**src/rtl/bp_table_ctrl.sv**
```systemverilog
// Port sequencer for the branch-predictor 2-bit counter table: init clear, lookup/update arbitration, RMW.
// Optional statistics counters are enabled with `define BP_CTRL_STATS_EN.
module bp_table_ctrl #(
    parameter int TAG_W      = 8,
    parameter int FIFO_DEPTH = 4,
    parameter int STARVE_MAX = 4
) (
    input  logic             clk,
    input  logic             rst,
    input  logic             rdy,
    input  logic             in_fetch_valid,
    input  logic [TAG_W-1:0] in_fetch_tag,
    output logic             out_fetch_ready,
    output logic             out_fetch_resp_valid,
    output logic             out_fetch_jump,
    input  logic             in_rob_bp_ce,
    input  logic [TAG_W-1:0] in_rob_tag,
    input  logic             in_rob_jump,
    output logic             out_rob_bp_full,
    output logic [TAG_W-1:0] out_tbl_addr,
    output logic             out_tbl_we,
    output logic [1:0]       out_tbl_wdata,
    input  logic [1:0]       in_tbl_rdata
`ifdef BP_CTRL_STATS_EN
    ,
    output logic [31:0]      out_stat_lookups,
    output logic [31:0]      out_stat_updates,
    output logic [31:0]      out_stat_drops
`endif
);

    localparam int PW = $clog2(FIFO_DEPTH);
    localparam int SW = $clog2(STARVE_MAX + 1);
    localparam logic [SW-1:0] SMAX = SW'(STARVE_MAX);

    typedef enum logic [1:0] {INIT, IDLE, UPD_WR} state_e;

    state_e           state_q, state_d;
    logic [TAG_W-1:0] init_q, init_d;
    logic [SW-1:0]    starve_q, starve_d;
    logic             resp_q, resp_d;

    logic [TAG_W-1:0]      tag_mem_q [FIFO_DEPTH];
    logic [FIFO_DEPTH-1:0] jmp_mem_q;
    logic [PW:0]           wr_ptr_q, rd_ptr_q;

    logic             fifo_empty, fifo_full;
    logic             push, pop;
    logic             update_sel, fetch_grant;
    logic [TAG_W-1:0] head_tag;
    logic             head_jmp;
    logic [1:0]       upd_wdata;

    assign fifo_empty = (wr_ptr_q == rd_ptr_q);
    assign fifo_full  = (wr_ptr_q[PW] != rd_ptr_q[PW]) &&
                        (wr_ptr_q[PW-1:0] == rd_ptr_q[PW-1:0]);
    assign push       = rdy && in_rob_bp_ce && !fifo_full;
    assign head_tag   = tag_mem_q[rd_ptr_q[PW-1:0]];
    assign head_jmp   = jmp_mem_q[rd_ptr_q[PW-1:0]];

    assign update_sel = !fifo_empty &&
                        (fifo_full || starve_q == SMAX || !in_fetch_valid);

    always_comb begin
        if (head_jmp)
            upd_wdata = (in_tbl_rdata == 2'b11) ? 2'b11 : in_tbl_rdata + 2'b01;
        else
            upd_wdata = (in_tbl_rdata == 2'b00) ? 2'b00 : in_tbl_rdata - 2'b01;
    end

    assign out_rob_bp_full      = fifo_full;
    assign out_fetch_resp_valid = resp_q;
    assign out_fetch_jump       = resp_q & in_tbl_rdata[1];

    // Address is kept steady while rdy is low so the RAM keeps re-reading
    // the same entry and the stalled RMW still sees the right value.
    always_comb begin
        state_d         = state_q;
        init_d          = init_q;
        starve_d        = starve_q;
        resp_d          = resp_q;
        pop             = 1'b0;
        fetch_grant     = 1'b0;
        out_fetch_ready = 1'b0;
        out_tbl_addr    = '0;
        out_tbl_we      = 1'b0;
        out_tbl_wdata   = 2'b00;
        if (!rst) begin
            if (rdy)
                resp_d = 1'b0;
            unique case (state_q)
                INIT: begin
                    out_tbl_addr  = init_q;
                    out_tbl_wdata = 2'b01;
                    out_tbl_we    = rdy;
                    if (rdy) begin
                        init_d = init_q + 1'b1;
                        if (&init_q)
                            state_d = IDLE;
                    end
                end
                IDLE: begin
                    if (update_sel) begin
                        out_tbl_addr = head_tag;
                        if (rdy) begin
                            state_d  = UPD_WR;
                            starve_d = '0;
                        end
                    end else begin
                        out_fetch_ready = rdy;
                        if (in_fetch_valid)
                            out_tbl_addr = in_fetch_tag;
                        fetch_grant = rdy && in_fetch_valid;
                        if (fetch_grant)
                            resp_d = 1'b1;
                        if (rdy) begin
                            if (fifo_empty)
                                starve_d = '0;
                            else if (fetch_grant && starve_q != SMAX)
                                starve_d = starve_q + 1'b1;
                        end
                    end
                end
                UPD_WR: begin
                    out_tbl_addr  = head_tag;
                    out_tbl_wdata = upd_wdata;
                    out_tbl_we    = rdy;
                    if (rdy) begin
                        pop     = 1'b1;
                        state_d = IDLE;
                    end
                end
                default: state_d = INIT;
            endcase
        end
    end

    always_ff @(posedge clk) begin
        if (rst) begin
            state_q  <= INIT;
            init_q   <= '0;
            starve_q <= '0;
            resp_q   <= 1'b0;
            wr_ptr_q <= '0;
            rd_ptr_q <= '0;
        end else begin
            state_q  <= state_d;
            init_q   <= init_d;
            starve_q <= starve_d;
            resp_q   <= resp_d;
            if (push)
                wr_ptr_q <= wr_ptr_q + 1'b1;
            if (pop)
                rd_ptr_q <= rd_ptr_q + 1'b1;
        end
    end

    always_ff @(posedge clk) begin
        if (!rst && push) begin
            tag_mem_q[wr_ptr_q[PW-1:0]] <= in_rob_tag;
            jmp_mem_q[wr_ptr_q[PW-1:0]] <= in_rob_jump;
        end
    end

`ifdef BP_CTRL_STATS_EN
    logic        drop;
    logic [31:0] lookups_q, updates_q, drops_q;

    assign drop = rdy && in_rob_bp_ce && fifo_full;

    always_ff @(posedge clk) begin
        if (rst) begin
            lookups_q <= '0;
            updates_q <= '0;
            drops_q   <= '0;
        end else begin
            if (fetch_grant)
                lookups_q <= lookups_q + 32'd1;
            if (pop)
                updates_q <= updates_q + 32'd1;
            if (drop)
                drops_q <= drops_q + 32'd1;
        end
    end

    assign out_stat_lookups = lookups_q;
    assign out_stat_updates = updates_q;
    assign out_stat_drops   = drops_q;
`endif

endmodule

```
**config.mk**
```make
export PLATFORM = ihp-sg13g2
export DESIGN_NAME = bp_table_ctrl
export DESIGN_NICKNAME = d
export VERILOG_FILES = /design/src/rtl/bp_table_ctrl.sv
export SDC_FILE = /design/constraint.sdc
export NUM_CORES = 1
export LEC_CHECK = 0
export ABC_AREA = 1
export BUFFER_PORTS_ARGS = -buffer_cell sg13g2_buf_2
export CORE_MARGIN = 20
export CORE_UTILIZATION = 25
export DETAILED_ROUTE_END_ITERATION = 10
export HOLD_SLACK_MARGIN = 0.08
export SYNTH_ARGS = -nofsm -noshare
export SYNTH_HDL_FRONTEND = slang
export SYNTH_SLANG_ARGS = --single-unit
```
**constraint.sdc**
```tcl
create_clock -name clk -period 2.59 [get_ports clk]
set_clock_uncertainty 0.1 [all_clocks]
set_input_delay 0.518 -clock clk [delete_from_list [all_inputs] [get_ports clk]]
set_output_delay 0.518 -clock clk [all_outputs]
set_load 0.05 [all_outputs]
```
== Word-level counts from Yosys, hierarchy flattened ==
Memories as Yosys holds them, arrays and structs flattened. A register that Yosys moved wholly into a read port is not among the register bits.
Cells that the tools add are included.

* Register bits after elaboration: 24
* Bits in latches: 0
* RAM bits: 32
* ROM bits: 0
* Logic and storage cells: 94
* Memories: 1

* Add/subtract/negate cells: 6
* $mul: 0
* Divide/modulo/power cells: 0
* $lt $le $gt $ge: 3
* Equal/unequal tests: 13
* Shifts and indexed selects: 0
* Mux-type cells: 41
* Bitwise logic cells: 1
* Reductions and logical operators: 22

{| class="wikitable"
|+ Memories
! name !! depth !! bits a word !! rd ports !! clocked after memory_dff !! write ports !! line !! source
|-
| tag_mem_q || 4 || 8 || 1 || 1 || 1 || 43 || <nowiki>logic [TAG_W-1:0] tag_mem_q [FIFO_DEPTH];</nowiki>
|}

{| class="wikitable"
|+ Operators by type and width
! operator !! count
|-
| $mux 8 || 3
|-
| $pmux 8 s3 || 1
|-
| $mux 2 || 11
|-
| $mux 1 || 16
|-
| $mux 3 || 5
|-
| $ne 2x2->1 const B || 5
|-
| $add 3x1->3 const B || 3
|-
| $add 8x1->8 const B || 1
|-
| $logic_and 1x1->1 || 8
|-
| $reduce_and 8->1 || 1
|-
| $lt 2x3->1 const B || 2
|-
| $pmux 2 s3 || 1
|-
| $reduce_and 5->1 || 1
|-
| $bwmux 4 || 1
|-
| $eq 2x2->1 const B || 2
|-
| $logic_not 1->1 || 4
|-
| $logic_not 2->1 || 2
|-
| $pmux 2 s2 || 1
|-
| $eq 3x3->1 || 1
|-
| $eq 3x3->1 const B || 1
|-
| $ne 3x3->1 const B || 1
|-
| $reduce_and 3->1 || 1
|-
| $reduce_bool 3->1 || 1
|-
| $add 2x1->2 const B || 1
|-
| 11 further kinds || 12
|}

== Logic depth before layout (Yosys ltp) ==
Gate-level depths: netlist of run 1.

* Depth in word-level cells: 8
* Gate-level depth with buffers: 10
* Depth with buffers taken out: 9

== Least setup slack after synthesis of run 1 ==
No wires, ideal clock.

* Kind: input port to output port
* Start point: input in_fetch_valid
* End point: output out_tbl_addr[0]
* Data arrival time: 1.349 ns
* Setup slack: 0.623 ns
* Stages: 8
* Path buffers: 0
* Cells stage by stage: inv_1 a21oi_1 nand2_1 nand2_1 nand3_1 nor2b_1 nor2_1 nor2b_1

* Word-level cells in the longest chain between the ends: 6
* Elaborated cells on any way between the ends: 7
* Classes of those cells: mux (4); reduce/logical (3)

{| class="wikitable"
|+ RTL lines
! element !! line !! source
|-
| start: declaration || 11 || <nowiki>input logic in_fetch_valid,</nowiki>
|-
| $logic_not 1->1 || 62 || <nowiki>(fifo_full || starve_q == SMAX || !in_fetch_valid);</nowiki>
|-
| $logic_or 1x1->1 || 62 ||
|-
| $logic_and 1x1->1 || 61 || <nowiki>assign update_sel = !fifo_empty &&</nowiki>
|-
| $mux 8 * || 103 || <nowiki>if (update_sel) begin</nowiki>
|-
| $pmux 8 s3 * || 91 || <nowiki>unique case (state_q)</nowiki>
|-
| $mux 8 * || 88 || <nowiki>if (!rst) begin</nowiki>
|-
| end: declaration || 20 || <nowiki>output logic [TAG_W-1:0] out_tbl_addr,</nowiki>
|}

Mark *: on every way between the ends. The rest lies on a longest branch, timed or not.

== Worst setup path in the final report of run 1 ==
* Start point: register rd_ptr_q[0]
* End point: output out_tbl_addr[3]

* Word-level cells in the longest chain between the ends: 8
* Elaborated cells on any way between the ends: 10
* Classes of those cells: eq/ne (2); mux (3); reduce/logical (5)

{| class="wikitable"
|+ RTL lines
! element !! line !! source
|-
| start: declaration || 45 || <nowiki>logic [PW:0] wr_ptr_q, rd_ptr_q;</nowiki>
|-
| start signal: assignment || 154 || <nowiki>rd_ptr_q <= rd_ptr_q + 1'b1;</nowiki>
|-
| $eq 2x2->1 || 56 || <nowiki>(wr_ptr_q[PW-1:0] == rd_ptr_q[PW-1:0]);</nowiki>
|-
| $logic_and 1x1->1 || 55 || <nowiki>assign fifo_full = (wr_ptr_q[PW] != rd_ptr_q[PW]) &&</nowiki>
|-
| $logic_or 1x1->1 (2 in a row) || 62 ||
|-
| $logic_and 1x1->1 * || 61 ||
|-
| $mux 8 * || 103 ||
|-
| $pmux 8 s3 * || 91 ||
|-
| $mux 8 * || 88 ||
|}

Marked as above.

==> key figures, run 1 <==
Clocking
  • H-tree Lvls: 4
  • CTS Hold Bufs: 0
  • Post-CTS Setup Inserts: 0
  • PostCTS Resize Cnt: 0
  • Sink Count: 58
  • CTS tree: done
  • Clock latency on the worst-skew pair: slightly below 300 ps
  • Clock slew at reported path FFs: 30 ps
  • Clock buffer depth: 2
  • Clock buffer count from CTS: 17
  • CTS root buf: buf_8

Run
  • Max cap viols: 0

Synthesis
  • Mapped Cells: 402
  • Mean Syn Cell Area: ~14 um^2
  • Synthesized cell area: between 0.005 and 0.006 mm^2
  • Synth unique cells: 23
  • Sequential share of the synthesized area: 49.59%
  • Yosys reg bits: 58
  • Synthesis warning total: 1

Timing
  • Worst slew margin: around 89%
  • Worst-margin pin slew: roughly 280 ps
  • Max Clock Freq: 467.3 MHz
  • Slew Limit Fails: 0
  • RSZ-0062 raised after global routing: false
  • Max-fanout violation count: 1
  • Final period util: 82.63%
  • Endpoints failing setup: 0
  • Endpoints failing hold: 0
  • Min Tclk post-route: around 2100 ps
  • Worst hold slack: 188.5 ps
  • Final TNS setup: 0 ps

Critical path
  • Req. time, crit path: a little under 2000 ps
  • Startpoint Class: flop
  • CP max-delay cell: dfrbpq_1
  • CP cell instances: xnor2_1, nand3_1, nand2_1, nand3_1, nor2b_1, nor2_1, nor2b_1, buf_2
  • Crit. End Element: output port
  • Data arrival, critical path: 1520 ps
  • Crit path max fanout: 6
  • Max incr delay on CP: between 200 and 250 ps
  • CP delay by family, top: simple AND/OR/NAND/NOR gates
  • Setup CP Type: reg -> out
  • CP bufs+invs: 1

Global routing
  • Total track usage: 4.277%
  • Total grt overflow: 0
  • Largest net degree at the start of global routing: 17
  • Initial antenna violation count: 0
  • First-pass GRT wire length: 17.67 mm
  • Vias in the first global route: 2,884

Layout
  • Fraction of layout cells with a size suffix above 1: 11.28%
  • Commonest non-fill, non-tap cells in the layout: nand2_1, dfrbpq_1, tiehi
  • Area occupied by multi-input gates: 0.002459 mm^2
  • ANT cells: 0
  • Fin nets: approximately 540
  • Filler cells: approximately 1,500
  • Commonest non-fill, non-tap cell in the layout: nand2_1
  • FF/Latch Area: 0.002841 mm^2
  • Area Growth Syn to Fin: 25.78%
  • Design Area, Final: 0.007207 mm^2

Min path
  • Hold/Removal Path Class: reg -> reg

Pwr
  • Share of total power in sequential cells: 48.8%
  • Gate power share: 8.5%
  • Max VDD drop: roughly 0.011 V
  • Power per cell area: about 410 mW/mm^2
  • Static leakage: 979.7 nW
  • Internal power: 2.416 mW
  • Switch Pwr: 0.5503 mW
  • Switching share of total power: 18.54%
  • Clk pwr share: around 43%

Drt
  • Vias: 2,770
  • Wire per inst: 21.46 um
  • Initial DRC count: 87
  • Final WL: 11.22 mm
  • DR DRC count: 0
  • First-pass DRT Iterations: 5
  • Detail Route Antenna Nets: 0
  • DR vias/cell: 5.296

Die
  • Initial Util: 25.71%
  • IO Count: 39
  • Die Span X: 191.4 um
  • Die Ht: around 190 um
  • Core area: 0.02229 mm^2
  • Die footprint: 0.03663 mm^2
  • # rows: 39
  • Tapcells: 0

Placed design
  • Post-DP Area: ~0.0064 mm^2
  • Port bufs: 38
  • GPL Wtd Cong: roughly 0.50
  • DP Wirelength: approximately 8.9 mm

Status
  • Violated checks: max-fanout violations
  • Status: complete, but fails checks
==> layer usage <==
metal   global-route usage (%)  wire [um]  vias up
Metal1                       -          -     1536
Metal2                   10.08       5689     1202
Metal3                   7.323       5360       32
Metal4                       0        172        0
Metal5                       0          0        -
==> final cells by class <==
cell class	instances	share of cell area [%]
inverters	38	2.870
tie cells	58	5.841
clock buffers	17	10.40
multi-input cells	287	34.11
repair buffers	59	6.898
flip-flops and latches	58	39.43
clock inverters	6	0.4532
==> Yosys cell counts <==
cell type	number	area, um^2
nand2_1	89	645.9
dfrbpq_1	58	2841
o21ai_1	55	499.0
inv_1	38	206.8
nor2_1	36	261.3
nor2b_1	21	190.5
a21oi_1	18	163.3
nor3_1	18	163.3
nand3_1	17	154.2
nand4_1	14	152.4
buf_1	10	72.58
buf_4	5	72.58
xnor2_1	4	58.06
and3_1	3	38.10
buf_8	3	70.76
and2_1	2	18.14
nand2_2	2	21.77
nand2b_1	2	18.14
nor2_2	2	21.77
xor2_1	2	29.03
a21o_1	1	12.70
a22oi_1	1	10.85
tiehi	1	7.258
==> metrics by stage <==
stage	utilization [%]	instances	total power, mW	setup slack [ps]
CTS	32.33	523	2.992	413.5
floorplan	-	459	1.624	623.4
global placement	28.82	500	1.698	554.1
detailed placement	28.82	500	1.709	467.2
finish	32.33	523	2.967	450.0
global route	32.33	523	3.076	251.2
==> power by group through the flow <==
stage | combinational (mW) | clock [mW] | sequential, mW
after global placement | 0.244 | 0 | 1.45
after floorplan | 0.185 | 0 | 1.44
after CTS | 0.253 | 1.29 | 1.45
after detailed placement | 0.251 | 0 | 1.46
after global routing | 0.287 | 1.33 | 1.46
final | 0.251 | 1.27 | 1.45
==> cell families (layout without fill, tap and decap cells) <==
family | Yosys count | after routing | share of synthesized area [%]
AO/OA/AOI/OAI | 75 | 75 | 11.97
XOR/XNOR | 6 | 6 | 1.520
buffers and inverters | 56 | 120 | 7.378
flip-flops | 58 | 58 | 49.59
other | 1 | 58 | 0.1267
AND/OR/NAND/NOR | 206 | 206 | 29.42
==> tightest hold or removal path, stage by stage (launching register included) <==
cell      delay [ps]
dfrbpq_1         180
nand2_1           40
o21ai_1           40
==> state kept, by name, indices dropped and copies added, names as in the netlist, named ones only <==
signal / flops
rd_ptr_q: 3
out_fetch_resp_valid: 1
tag_mem_q: 32
starve_q: 3
init_q: 8
wr_ptr_q: 3
state_q: 2
jmp_mem_q: 4
==> worst paths after layout <==
check	start	to	depth (start not counted)	slack (ps)
hold / removal	tag_mem_q[0][1]	tag_mem_q[0][1]	2	190
setup reg to reg	rd_ptr_q[0]	tag_mem_q[3][0]	8	840
hold reg to reg	tag_mem_q[0][1]	tag_mem_q[0][1]	2	190
setup / recovery	rd_ptr_q[0]	out_tbl_addr[3]	8	450
Power figures use the tool's default switching activity.
==> run 2: changes to the inputs <==
clock period = 1.85 ns   (was 2.59 ns; I/O delays follow)
==> key figures, run 2 (synthesis gave the netlist of run 1 again) <==
Status
  • Status: complete, but fails checks
  • Violated checks: max-fanout violations

Global routing
  • Vias in the first global route: 2,903 (+0.66%)
  • Initial antenna violation count: 0 (unchanged)
  • First-pass GRT wire length: 17.70 mm (+0.20%)
  • Gr busiest metal: Metal2
  • GRT Metal4 Usage: 0.06146% (+0.061 points)
  • GR Util Metal3: 7.654% (+0.33 points)
  • Total track usage: 4.318% (+0.040 points)
  • Largest net degree at the start of global routing: 17 (unchanged)
  • Metal2 GRT Util: 9.773% (-0.31 points)
  • Total grt overflow: 0 (unchanged)

Critical path
  • Startpoint Class: flop
  • Crit path max fanout: 4 (-2)
  • Data arrival, critical path: 1350 ps (-170 ps)
  • Req. time, crit path: 1380 ps (-590 ps)
  • Setup CP Type: reg -> out
  • Crit. End Element: output port

Timing
  • Max-fanout violation count: 1 (unchanged)
  • Worst slew margin: 90.97% (+2.0 points)
  • Endpoints failing setup: 0 (unchanged)
  • Final TNS setup: 0 ps (unchanged)
  • Final period util: 98.26%
  • Slew Limit Fails: 0 (unchanged)
  • Max Clock Freq: roughly 550 MHz
  • Endpoints failing hold: 0 (unchanged)
  • Min Tclk post-route: 1818 ps
  • Worst hold slack: 161.5 ps (-27.05 ps)
  • RSZ-0062 raised after global routing: true
  • Worst-margin pin slew: 226.5 ps (-49.53 ps)

Die
  • Tapcells: 0 (unchanged)
  • Die Span X: 191.4 um (unchanged)
  • Die footprint: 0.03663 mm^2 (unchanged)
  • Die Ht: 191.4 um (unchanged)
  • # rows: 39 (unchanged)
  • IO Count: 39 (unchanged)
  • Core area: 0.02229 mm^2 (unchanged)
  • Initial Util: 25.71% (unchanged)

Drt
  • Wire per inst: 20.93 um (-2.5%)
  • DR vias/cell: 5.261 (-0.67%)
  • First-pass DRT Iterations: 4 (-1)
  • Initial DRC count: 107 (+23%)
  • DR WL Metal4: 149 um (-13%)
  • Vias: 2,825 (+2.0%)
  • Metal3 wire len: 5.384 mm (+0.45%)
  • Metal2 WL: 5.705 mm (+0.28%)
  • DR DRC count: 0 (unchanged)
  • Detail Route Antenna Nets: 0 (unchanged)
  • Final WL: 11.24 mm (+0.15%)

Pwr
  • Static leakage: 961.9 nW (-1.8%)
  • Power per cell area: 556.0 mW/mm^2 (+35%)
  • Pwr Total: 4.200 mW (+42%)
  • Max VDD drop: 0.02373 V (+120%)

Clocking
  • CTS Hold Bufs: 0 (unchanged)
  • Clock buffer count from CTS: 17 (unchanged)
  • Clock buffer depth: 2 (unchanged)
  • Clock latency on the worst-skew pair: 290 ps (about the same)
  • Sink Count: 58 (unchanged)
  • CTS root buf: buf_8
  • CTS tree: done
  • H-tree Lvls: 4 (unchanged)
  • Clock slew at reported path FFs: 30 ps (about the same)

Layout
  • Area Growth Syn to Fin: 31.86%
  • Max reg flops: 32 (unchanged)
  • Fraction of layout cells with a size suffix above 1: 17.69% (+6.4 points)
  • ANT cells: 0 (unchanged)
  • Commonest non-fill, non-tap cells in the layout: nand2_1, tiehi, o21ai_1
  • Commonest non-fill, non-tap cell in the layout: nand2_1
  • Fin nets: 557 (+2.6%)

Run
  • Max cap viols: 0 (unchanged)

Placed design
  • DP Wirelength: 8.892 mm (-0.62%)
  • GPL Wtd Cong: 0.4987 (-0.38%)
  • Port bufs: 38 (unchanged)

Min path
  • Hold/Removal Path Class: in -> reg
run 2: final timing paths:
| kind | start | end | slack, ps | depth (start not counted) |
|---|---|---|---|---|
| min reg2reg | tag_mem_q[1][3] | tag_mem_q[1][3] | 190 | 2 |
| min | in_rob_tag[7] | tag_mem_q[1][7] | 160 | 3 |
| max | rd_ptr_q[1] | out_tbl_addr[3] | 30 | 9 |
| max reg2reg | rd_ptr_q[1] | wr_ptr_q[2] | 300 | 9 |
run 2: layer usage:
layer,share of wire (%),vias to the layer above
Metal1,-,1573
Metal2,51,1219
Metal3,48,33
Metal4,1.3,0
Metal5,0,-
run 2: report_power, final:
part | internal, mW | switching (mW)
logic | 0.162 | 0.232
clock network | 1.30 | 0.475
registers | 1.96 | 0.0729
run 2: per-stage QoR:
stage | util (%) | area, um^2 | worst slack, ps | cells
3_5_place_dp | 28.95 | 6452 | 54.53 | 502
2_1_floorplan | - | 6144 | 170.8 | 459
4_1_cts | 33.11 | 7379 | 3.886 | 531
5_1_grt | 33.89 | 7555 | -60.94 | 537
6_report | 33.89 | 7555 | 32.19 | 537
3_3_place_gp | 28.95 | 6452 | 106.1 | 502
run 2: cell type report:
cell class / instances / area [um^2]
tie: 58 / 420.9
clock buffer: 17 / 749.3
multi-input combinational: 287 / 2524
fill: 1468 / 14730
sequential: 58 / 2850
clock inverter: 6 / 32.66
inverter: 38 / 210.5
timing repair buffer: 73 / 767.5
run 2: worst max-delay path, stage by stage (launching register included):
cell and delay, ps:
dfrbpq_2 190, xnor2_1 150, nand3_1 140, nand2_2 60
nand3_1 100, buf_4 110, nor2b_1 70, nor2_1 50
nor2b_1 60, buf_4 140
run 2: repair_timing:
| action | in CTS | in global routing |
|---|---|---|
| pin swaps | 10 | 8 |
| resized for setup | 17 | 27 |
| endpoints found under the setup margin | 8 | 8 |
| setup buffers | 6 | 6 |
==> run 3: changes to the inputs <==
PLACE_DENSITY = 0.52   (was not set)
==> key figures, run 3 (synthesis gave the netlist of run 1 again) <==
Timing
  • Worst-margin pin slew: 281.7 ps (+55.23 ps)
  • Max Clock Freq: 544.4 MHz (-1.0%)
  • Min Tclk post-route: 1837 ps (+19.15 ps)
  • Max-fanout violation count: 1 (unchanged)
  • Slew Limit Fails: 0 (unchanged)
  • Fin worst setup slack: 13.05 ps (-19.15 ps)
  • Final period util: 99.29% (+1.0 points)
  • Worst slew margin: 88.76% (-2.2 points)
  • Endpoints failing hold: 0 (unchanged)
  • Worst hold slack: 168.3 ps (+6.875 ps)
  • RSZ-0062 raised after global routing: true
  • Endpoints failing setup: 0 (unchanged)

Global routing
  • Total grt overflow: 0 (unchanged)
  • Vias in the first global route: 2,947 (+1.5%)
  • Initial antenna violation count: 0 (unchanged)
  • Largest net degree at the start of global routing: 17 (unchanged)
  • First-pass GRT wire length: 17.92 mm (+1.2%)
  • Total track usage: 4.404% (+0.086 points)

Critical path
  • Req. time, crit path: 1380 ps (about the same)
  • Worst r2r path cells: 8 (-1)
  • Crit. End Element: output port
  • Max incr delay on CP: 190 ps (about the same)
  • CP bufs+invs: 3 (+1)
  • Startpoint Class: flop
  • WP depth: 10 (+1)
  • CP cell instances: xnor2_1, nand3_1, nand2_1, buf_2, buf_2, nand4_1, nand2_1, nor2b_2, nor2b_2, buf_8
  • Crit path to: out_tbl_addr[2]
  • R2R Setup Slk: 280 ps (-20 ps)
  • Setup CP Type: reg -> out
  • CP max-delay cell: dfrbpq_2
  • Worst r2r dst: tag_mem_q[3][7]
  • CP delay by family, top: simple AND/OR/NAND/NOR gates
  • Worst R2R Start: rd_ptr_q[1]
  • Crit path max fanout: 4 (unchanged)
  • Critical Path Start: rd_ptr_q[1]
  • Data arrival, critical path: 1370 ps (+20 ps)

Die
  • Die Span X: 191.4 um (unchanged)
  • # rows: 39 (unchanged)
  • Die Ht: 191.4 um (unchanged)
  • IO Count: 39 (unchanged)
  • Initial Util: 25.71% (unchanged)
  • Tapcells: 0 (unchanged)
  • Die footprint: 0.03663 mm^2 (unchanged)
  • Core area: 0.02229 mm^2 (unchanged)

Drt
  • Uppermost layer routed: Metal5
  • Metal3 wire len: 5.352 mm (-0.59%)
  • First-pass DRT Iterations: 4 (unchanged)
  • Final WL: 11.59 mm (+3.1%)
  • Wire per inst: 21.51 um (+2.8%)
  • Detail Route Antenna Nets: 0 (unchanged)
  • Metal2 WL: 6.187 mm (+8.4%)
  • DR WL Metal4: 47 um (-68%)
  • Initial DRC count: 70 (-35%)
  • Vias: 2,795 (-1.1%)
  • DR DRC count: 0 (unchanged)
  • DR vias/cell: 5.186 (-1.4%)

Layout
  • Max reg flops: 32 (unchanged)
  • ANT cells: 0 (unchanged)
  • Area Growth Syn to Fin: 31.57%
  • Commonest non-fill, non-tap cells in the layout: nand2_1, tiehi, o21ai_1
  • Commonest non-fill, non-tap cell in the layout: nand2_1
  • Fin nets: 559 (+0.36%)
  • Core Util, Final: 33.82% (-0.073 points)
  • Fraction of layout cells with a size suffix above 1: 16.33% (-1.4 points)
  • Non-Filler Instances: 539 (+0.37%)

Placed design
  • DP Wirelength: 9.062 mm (+1.9%)
  • GPL Wtd Cong: 0.4955 (-0.64%)
  • Placed Instances: 508 (+1.2%)
  • Port bufs: 38 (unchanged)
  • Pre-CTS setup slack: 111.9 ps (+57.33 ps)

Clocking
  • Clock latency on the worst-skew pair: 290 ps (about the same)
  • Clock buffer depth: 2 (unchanged)
  • Clock buffer count from CTS: 17 (unchanged)
  • CTS root buf: buf_8
  • Clock slew at reported path FFs: 30 ps (about the same)
  • CTS Hold Bufs: 0 (unchanged)
  • CTS tree: done
  • Sink Count: 58 (unchanged)
  • H-tree Lvls: 4 (unchanged)

Pwr
  • Internal power: 3.410 mW (-0.29%)
  • Share of total power in sequential cells: 48.2% (about the same)
  • Power per cell area: 557.3 mW/mm^2 (+0.24%)
  • Static leakage: 955.6 nW (-0.66%)
  • Clk pwr share: 42.5% (+0.2 points)
  • Switching share of total power: 18.82% (+0.26 points)
  • Gate power share: 9.2% (-0.2 points)
  • Max VDD drop: 0.007855 V (-67%)
  • Switch Pwr: 0.7907 mW (+1.4%)
  • Pwr Total: 4.201 mW (about the same)

Status
  • Status: complete, but fails checks
  • Violated checks: max-fanout violations

Min path
  • Hold/Removal Path Class: in -> reg
  • Hold Crit Depth: 3 (unchanged)

Run
  • Max cap viols: 0 (unchanged)
==> run 3: cell types whose count changed in the layout (fill, tap and decap cells not counted) <==
cell,before,now
buf_2,35,36
buf_4,6,5
nand2_2,6,4
buf_1,24,26
nand2_1,85,87
nor2b_1,12,14
nor2b_2,9,7
nor2_1,31,34
nor2_2,7,4
==> run 3: metal layers <==
layer,vias to the layer above,global-route usage (%)
Metal1,1570,-
Metal2,1203,10.13
Metal3,20,7.730
Metal4,2,0
Metal5,-,0
==> run 3: repair_timing <==
| action | 4_1_cts | 5_1_grt |
|---|---|---|
| hold endpoints to repair | 0 | 0 |
| resized for setup | 18 | 25 |
| endpoints found under the setup margin | 8 | 8 |
| setup buffers | 3 | 6 |
| pin swaps | 7 | 12 |
==> run 3: through the flow <==
step                setup TNS, ps  cell area (um^2)
floorplan                       0              6144
global placement                0              6486
detailed placement              0              6486
CTS                             0              7368
global route               -642.3              7539
finish                          0              7539
==> run 3: worst register-to-register path, stage delays in order (launching register included) <==
cell and delay, ps:
dfrbpq_2 190, xnor2_1 130, nand3_1 90, buf_1 120, nand3_1 120, nor2_2 200
nand2b_1 190, buf_1 180, o21ai_1 110
==> run 3: how the worst min path moves through the flow <==
stage / from / to / slack, ps
finish: in_rob_tag[4] / tag_mem_q[1][4] / 170
global route: in_rob_tag[4] / tag_mem_q[1][4] / 150
CTS: in_rob_tag[4] / tag_mem_q[1][4] / 150
detailed placement: tag_mem_q[1][0] / tag_mem_q[1][0] / 180
global placement: tag_mem_q[0][4] / tag_mem_q[0][4] / 180
floorplan: jmp_mem_q[1] / jmp_mem_q[1] / 170
==> run 3: power groups by stage <==
stage / registers, mW / logic [mW] / clock network [mW]
finish: 2.03 / 0.388 / 1.79
global route: 2.04 / 0.440 / 1.87
CTS: 2.03 / 0.364 / 1.81
detailed placement: 2.04 / 0.356 / 0
global placement: 2.04 / 0.350 / 0
floorplan: 2.02 / 0.258 / 0
==> run 3: layout make-up <==
cell class	count	area, um^2
Clock buffer	17	749.3
Clock inverter	6	32.66
Fill cell	1512	14750
Inverter	38	210.5
Multi-Input combinational cell	287	2498
Sequential cell	58	2850
Tie cell	58	420.9
Timing Repair Buffer	75	776.6
